==> config.mk <==
export PLATFORM = asap7
export DESIGN_NAME = serial_frame_rx
export DESIGN_NICKNAME = d
export VERILOG_FILES = /design/src/rtl/serial_frame_rx.sv
export SDC_FILE = /design/constraint.sdc
export NUM_CORES = 2
export LEC_CHECK = 0
export BUFFER_PORTS_ARGS = -buffer_cell BUFx4_ASAP7_75t_R
export CAP_MARGIN = 10
export CORE_ASPECT_RATIO = 0.8
export CORE_MARGIN = 3
export CORE_UTILIZATION = 49
export CORNER = BC
export CTS_BUF_LIST = BUFx4_ASAP7_75t_R BUFx8_ASAP7_75t_R
export DETAILED_ROUTE_END_ITERATION = 8
export PLACE_DENSITY = 0.68
export SYNTH_ARGS = -nofsm -noshare
export SYNTH_HDL_FRONTEND = slang
export SYNTH_SLANG_ARGS = --single-unit
==> constraint.sdc <==
# times in ps, capacitances in fF
create_clock -name clk_in -period 5580 [get_ports clk_in]
set_clock_uncertainty 20 [all_clocks]
set_input_delay 0 -clock clk_in [delete_from_list [all_inputs] [get_ports clk_in]]
set_output_delay 0 -clock clk_in [all_outputs]
set_load 0.5 [all_outputs]
==> src/rtl/serial_frame_rx.sv <==
// serial_frame_rx
//   Trigger-started, fixed-rate, MSB-first serial frame receiver. A frame is
//   an HS_W-bit start handshake, then N_WORDS words of WORD_W bits, then an
//   HS_W-bit end handshake. When both handshakes match their expected values,
//   the outputs are updated from the shadow register in a single edge.
//
//   Optional build macro SERIAL_FRAME_RX_MAJ3_EN:
//     Each bit is the 2-of-3 majority of samples taken at SAMPLE_AT-1,
//     SAMPLE_AT and SAMPLE_AT+1. The bit is shifted in at SAMPLE_AT+1.
//     Frame timing is the same in both builds.
//
// Ports
//   clk_in      : clock
//   rst_in      : asynchronous active-high reset
//   in          : serial data (asynchronous, 2-FF synchronised)
//   trig_in     : frame trigger (asynchronous, 2-FF synchronised, rising edge)
//   handshake_i : last accepted start handshake
//   handshake_f : last accepted end handshake
//   words       : last accepted words, word k at [k*WORD_W +: WORD_W]
//   frame_stb   : one-cycle pulse at the end of every frame
//   frame_ok    : handshake check result of the last frame
//   busy        : frame capture in progress (RX or DONE)
//   trig_ovr    : sticky, trigger edge seen while busy
module serial_frame_rx #(
  parameter int unsigned            BIT_CLKS  = 1000,
  parameter int unsigned            SAMPLE_AT = 500,
  parameter int unsigned            WORD_W    = 35,
  parameter int unsigned            N_WORDS   = 27,
  parameter int unsigned            HS_W      = 16,
  parameter logic [HS_W-1:0]        HS_I_EXP  = 16'hAAAA,
  parameter logic [HS_W-1:0]        HS_F_EXP  = 16'h5555
) (
  input  logic                      clk_in,
  input  logic                      rst_in,
  input  logic                      in,
  input  logic                      trig_in,
  output logic [HS_W-1:0]           handshake_i,
  output logic [HS_W-1:0]           handshake_f,
  output logic [N_WORDS*WORD_W-1:0] words,
  output logic                      frame_stb,
  output logic                      frame_ok,
  output logic                      busy,
  output logic                      trig_ovr
);

  localparam int unsigned FRAME_BITS = 2*HS_W + N_WORDS*WORD_W;
  localparam int unsigned CW = $clog2(BIT_CLKS);
  localparam int unsigned BW = $clog2(FRAME_BITS+1);

  localparam logic [CW-1:0] C_LAST   = CW'(BIT_CLKS-1);
  localparam logic [BW-1:0] B_LAST   = BW'(FRAME_BITS-1);
`ifdef SERIAL_FRAME_RX_MAJ3_EN
  localparam logic [CW-1:0] C_PRE    = CW'(SAMPLE_AT-1);
  localparam logic [CW-1:0] C_MID    = CW'(SAMPLE_AT);
  localparam logic [CW-1:0] C_SHIFT  = CW'(SAMPLE_AT+1);
`else
  localparam logic [CW-1:0] C_SHIFT  = CW'(SAMPLE_AT);
`endif

  typedef enum logic [1:0] {S_IDLE, S_RX, S_DONE} state_t;

  state_t                    state_q, state_d;
  logic [CW-1:0]             c_q;
  logic [BW-1:0]             b_q;
  logic [FRAME_BITS-1:0]     shadow;
  logic                      in_s1, in_s, trig_s1, trig_s, trig_s_d;
  logic                      start, bit_last, bit_val, hs_ok;
  logic [N_WORDS*WORD_W-1:0] words_d;

  // Both inputs see the same two-stage latency; trig_s_d only feeds the
  // edge detector and adds no latency to the trigger path.
  always_ff @(posedge clk_in or posedge rst_in) begin
    if (rst_in) begin
      in_s1    <= 1'b0;
      in_s     <= 1'b0;
      trig_s1  <= 1'b0;
      trig_s   <= 1'b0;
      trig_s_d <= 1'b0;
    end else begin
      in_s1    <= in;
      in_s     <= in_s1;
      trig_s1  <= trig_in;
      trig_s   <= trig_s1;
      trig_s_d <= trig_s;
    end
  end

  assign start    = trig_s & ~trig_s_d;
  assign bit_last = (c_q == C_LAST);
  assign busy     = (state_q != S_IDLE);

`ifdef SERIAL_FRAME_RX_MAJ3_EN
  logic s_pre, s_mid;

  always_ff @(posedge clk_in or posedge rst_in) begin
    if (rst_in) begin
      s_pre <= 1'b0;
      s_mid <= 1'b0;
    end else if (state_q == S_RX) begin
      if (c_q == C_PRE) s_pre <= in_s;
      if (c_q == C_MID) s_mid <= in_s;
    end
  end

  // Third vote is the live sample at SAMPLE_AT+1.
  assign bit_val = (s_pre & s_mid) | (s_pre & in_s) | (s_mid & in_s);
`else
  assign bit_val = in_s;
`endif

  assign hs_ok = (shadow[FRAME_BITS-1 -: HS_W] == HS_I_EXP) &&
                 (shadow[HS_W-1:0] == HS_F_EXP);

  // Word 0 arrives first, so it sits just below the start handshake.
  always_comb begin
    words_d = '0;
    for (int unsigned k = 0; k < N_WORDS; k++) begin
      words_d[k*WORD_W +: WORD_W] = shadow[FRAME_BITS-HS_W-1-k*WORD_W -: WORD_W];
    end
  end

  always_ff @(posedge clk_in or posedge rst_in) begin
    if (rst_in) state_q <= S_IDLE;
    else        state_q <= state_d;
  end

  always_comb begin
    state_d = state_q;
    case (state_q)
      S_IDLE:  if (start) state_d = S_RX;
      S_RX:    if (bit_last && (b_q == B_LAST)) state_d = S_DONE;
      S_DONE:  state_d = S_IDLE;
      default: state_d = S_IDLE;
    endcase
  end

  always_ff @(posedge clk_in or posedge rst_in) begin
    if (rst_in) begin
      c_q         <= '0;
      b_q         <= '0;
      shadow      <= '0;
      handshake_i <= '0;
      handshake_f <= '0;
      words       <= '0;
      frame_stb   <= 1'b0;
      frame_ok    <= 1'b0;
      trig_ovr    <= 1'b0;
    end else begin
      frame_stb <= 1'b0;
      if (start && (state_q != S_IDLE)) trig_ovr <= 1'b1;
      case (state_q)
        S_IDLE: begin
          if (start) begin
            c_q <= '0;
            b_q <= '0;
          end
        end
        S_RX: begin
          if (c_q == C_SHIFT) shadow <= {shadow[FRAME_BITS-2:0], bit_val};
          if (bit_last) begin
            c_q <= '0;
            b_q <= b_q + BW'(1);
          end else begin
            c_q <= c_q + CW'(1);
          end
        end
        S_DONE: begin
          frame_stb <= 1'b1;
          frame_ok  <= hs_ok;
          if (hs_ok) begin
            handshake_i <= shadow[FRAME_BITS-1 -: HS_W];
            handshake_f <= shadow[HS_W-1:0];
            words       <= words_d;
          end
        end
        default: ;
      endcase
    end
  end

endmodule

Word-level counts from Yosys, hierarchy flattened. Cells that the tools add are included.

Bits in latches: 0. Bits in read-only memories: 0. Flip-flop bits (word level): 1984. Memories kept: 0. Memory bits (writable): 0. Output and inout port bits: 981.

Reduce and logical (&&, ||, !) cells: 11. $lt $le $gt $ge: 0. Shift-type cells: 0. Multipliers: 0. Multiplexer cells: 9. Bitwise operators: 2. Divide/modulo/power cells: 0. Eq/ne operators: 10. $add $sub $neg: 2.

Operators by type and width (number): 10-bit one-hot mux with 2 select lines (2); 10-bit 2-to-1 mux (3); 10-bit by 1-bit adder with 10-bit output (second input constant) (2); 10-bit == test (second input constant) (2); 16-bit by 15-bit == test with 1-bit output (second input constant) (1); 16-bit == test (second input constant) (1); 10-bit by 9-bit == test with 1-bit output (second input constant) (1); 2-bit AND reduction (4); 2-bit inequality test (second input constant) (3); 2-bit 2-to-1 mux (2); 2-bit one-hot mux with 2 select lines (1); 2-bit nonzero test (2); 1-bit logical AND (3); 3-bit AND reduction (1); 2-bit by 1-bit == test with 1-bit output (second input constant) (1); 2-bit == test (second input constant) (1); 2-bit zero test (1); 1-bit AND (1); 1-bit 2-to-1 mux (1); 1-bit inverter (1).

Longest topological paths before layout.
Depth after elaboration: 4. Gate-level depth with buffers: 9.

Least setup slack after synthesis. Ideal clock, no wire load.

Path type: register to register. Start: reg c_q[6]. End: reg shadow[100]. Path slack: 5325.9 ps. Period minus slack after synthesis: 254.1 ps. Arrival: 218.9 ps. Stages on the path, launching flop included: 9. Setup time: 15.2 ps. Path buffers: 4. Path through: DFFASRHQNx1 OR4x1 OR5x1 BUFx3 BUFx6f BUFx6f BUFx6f AND2x2 AOI21x1.

Longest elaborated chain between the ends: 2.

RTL lines: from (decl) (line 63) `logic [CW-1:0] c_q;`; from (signal assigned) (line 164) `c_q <= c_q + CW'(1);`; 10-bit by 9-bit == test with 1-bit output (line 159) `if (c_q == C_SHIFT) shadow <= {shadow[FRAME_BITS-2:0], bit_val};`; 2-bit AND reduction (no line); to (signal assigned) (line 159); to (decl) (line 65) `logic [FRAME_BITS-1:0] shadow;`.

No other way between the ends. A chain may end at the register's enable or synchronous reset.

Worst setup path in the final report.
Start: reg shadow[973]. End: reg words[342].

Longest elaborated chain between the ends: 3.

RTL lines: 16-bit == test (line 111) `assign hs_ok = (shadow[FRAME_BITS-1 -: HS_W] == HS_I_EXP) &&`; 1-bit logical AND (line 111); 2-bit AND reduction (no line); to (signal assigned) (line 173) `words <= words_d;`; to (decl) (line 39) `output logic [N_WORDS*WORD_W-1:0] words,`.

No other way between the ends.

==> results.md <==
- Outcome: finished, violations left
- Failing checks: slew limit
- Ys async rst share: 1.00
- Ratio of final minimum period to clock period: 0.138
- Period minus WS final: 768 ps
- Post-Route WL: 32600 um
- RR Endpoint: words[342]$_DFFE_PP0P_
- Pins Over Slew Limit: 263
- Top-count cell post-synth: DFFASRHQNx1
- Via-per-instance ratio: 8.00
- Starting density of the core: 0.495
- WP data required: 5638 ps
- Setup crit end kind: flop
- Post-synth top flop: DFFASRHQNx1
- Multi-input gate area: 435 um^2
- ANT cells: 0
- Setup WS post-layout: 4812 ps
- Routed Antenna Nets: 0
- Min-Delay Path Depth: 1
- Die W: 63.5 um
- Fmax: 1300 MHz
- WHS Endpoint: bit_val$_DFF_PP0_
- Filler Cells Inserted: 12912
- H-tree level count: 4
- Die area: 3300 um^2
- Largest net degree at the start of global routing: 170
- P_leak: 681 nW
- IO Pins: 985
- Fin nets: 10349
- Register area: 752 um^2
- RSZ-0062 raised after global routing: no
- Vias post-DR: 88012
- Critical path class: flop to flop
- Flop2flop setup slack: 4812 ps
- Pre-CTS setup slack: 4947 ps
- Syn avg cell area: 0.167 um^2
- Hold Path Origin: in_s1$_DFF_PP0_
- Area contributors post-synth: DFFASRHQNx1 58%, AOI21x1 17%, AND5x1 8.4%
- Critical Path AT: 826 ps
- Clock root buffer: BUFx8
- M3 wire length: 16200 um
- Routed WL per cell: 2.97 um
- Synth top area share: 0.580
- M2 Wirelength: 10700 um
- Total gr overflow: 0
- Share of cells above drive strength 1: 0.241
- I/O Buffers: 984
- First-pass GRT wire length: 48600 um
- Max stage delay on crit path: 76 ps
- Cell chain of the critical path: INVx1 > OR4x1 > OR3x1 > OR4x2 > BUFx6f > BUFx6f > BUFx3 > BUFx6f > AOI21x1
- Slowest stage cell, crit path: OR4x2
- Min Hold Slack: 11.9 ps
- Clk buf depth: 4
- 1st-pass router iterations: 4
- GR Util All Layers: 0.114
- Vias in the first global route: 76724
- CTS tree: built
- Pwr dens: 502 nW/um^2
- Hold Vio Cnt, Final: 0
- Top cells by count, synth: 1984 x DFFASRHQNx1, 1885 x AOI21x1, 1032 x INVx1, 969 x AND2x2, 933 x AND5x1
- DP HPWL: 21600 um
- Worst skew pair latency: 98 ps
- Gp weighted congestion: 0.571
- Tot Pwr: 0.757 mW
- CP Max Fanout: 96
- Worst IR drop on VDD: 250 uV
- Synthesized area: 1300 um^2
- Clk slew on worst S/H paths: 12 ps
- Post-CTS Setup Inserts: 0
- Yosys reg bits: 1984
- Core area: 2620 um^2
- Number of DRC markers in iteration 0: 2713
- Reg2reg start: shadow[973]$_DFFE_PP0P_
- CTS sink cnt: 1984
- Final Util: 0.575
- Least-Margin Pin Slew: 528 ps
- Setup Viol. Count Final: 0
- Post-synthesis cell count: 7763
- Crit path launch type: flop
- Max-slew headroom: -0.649
- Critical Path Most Common Cell: BUFx6f
- R2R depth: 9
- Area delta synth->final: 16.2%
- Number of remaining DRC errors: 0
- Number of max-cap violations: 0
- PostCTS Resize Cnt: 0
- Synth cell types: 27
- CTS Buf Count: 220
- Cell taking the most area after synthesis: DFFASRHQNx1
- Yosys warnings: 1
- Routed length on M4: 4140 um
- HP Class: flop to flop
- Sequential area share after synthesis: 0.580
- Die H: 52.0 um
- Setup tns final: 0 ps
- FP Rows: 169
flip-flops by register name, indices dropped and copies added, names as in the netlist, 2 cells and up:
signal and cells:
handshake_f 16, state_q 2, c_q 10, b_q 10, words 945, shadow 977, handshake_i 16
report_power, final:
part	total, mW	internal, mW	switching, mW
combinational	0.0335	0.00486	0.0282
sequential	0.292	0.291	0.00150
clock	0.431	0.242	0.189
through the flow:
stage                     cell area (um^2)  cells
after floorplan                       1380   9746
after global routing                  1510  10996
after CTS                             1500  10987
final                                 1510  10996
after detailed placement              1450  10589
after global placement                1450  10588
worst max-delay path by stage:
stage | start | to | slack [ps] | cells past startpoint
finish | shadow[973]$_DFFE_PP0P_ | words[342]$_DFFE_PP0P_ | 4812 | 9
CTS | shadow[973]$_DFFE_PP0P_ | words[342]$_DFFE_PP0P_ | 4942 | 9
global route | shadow[973]$_DFFE_PP0P_ | words[342]$_DFFE_PP0P_ | 4871 | 9
detailed placement | shadow[970]$_DFFE_PP0P_ | words[342]$_DFFE_PP0P_ | 4947 | 8
floorplan | rst_in | b_q[0]$_DFFE_PP0P_ | 1708 | 1
global placement | shadow[973]$_DFFE_PP0P_ | words[344]$_DFFE_PP0P_ | 4951 | 9
cell usage in the layout (no fill, tap or decap), types with 16 or more instances in the layout:
| master | synthesis | layout |
|---|---|---|
| DFFASRHQNx1 | 1984 | 1984 |
| TIEHIx1 | 1 | 1984 |
| AOI21x1 | 1885 | 1885 |
| BUFx4 | 0 | 1063 |
| INVx1 | 1032 | 1031 |
| AND2x2 | 969 | 968 |
| AND5x1 | 933 | 932 |
| BUFx8 | 0 | 257 |
| NAND2x1 | 58 | 58 |
| OA21x2 | 50 | 50 |
| BUFx6f | 112 | 50 |
| BUFx3 | 16 | 46 |
| BUFx2 | 608 | 34 |
| OR4x1 | 23 | 22 |
| INVx2 | 0 | 20 |
| OR5x1 | 17 | 16 |
critical path, delay by kind of cell, from the launching register on:
family	cells	cell delay, ps
AO/OA/AOI/OAI	1	32
buffers and inverters	5	237
flip-flops	1	42
AND/OR/NAND/NOR	3	161
routing by layer:
metal	vias to the layer above	track usage	share of wire
M5	6	0.0310	0.047
M6	4	0	0.00015
M4	1103	0.0468	0.13
M7	-	0	0.00021
M2	50757	0.254	0.33
M1	29713	-	-
M3	6429	0.229	0.50
layout make-up:
class / instances / area share
Clock inverter: 28 / 0.00160
Clock buffer: 336 / 0.0352
Tap cell: 509 / 0.00985
Tie cell: 1984 / 0.0576
Inverter: 1032 / 0.0300
Timing Repair Buffer: 1124 / 0.0779
Sequential cell: 1984 / 0.499
Multi-Input combinational cell: 3999 / 0.289
cells by family after synthesis:
kind of cell           after synthesis  share of synthesized area
AND/OR/NAND/NOR                   2037                      0.159
flip-flops                        1984                      0.580
AO/OA/AOI/OAI                     1959                      0.176
buffers and inverters             1779                     0.0848
XOR/XNOR                             3                   0.000371
other                                1                  0.0000337
repair_timing:
item | CTS | global route
hold buffers | 34 | 0
endpoints found under the hold margin | 539 | 0
setup endpoints to repair | 0 | 0
No activity file was read; power rests on OpenSTA's default activity.
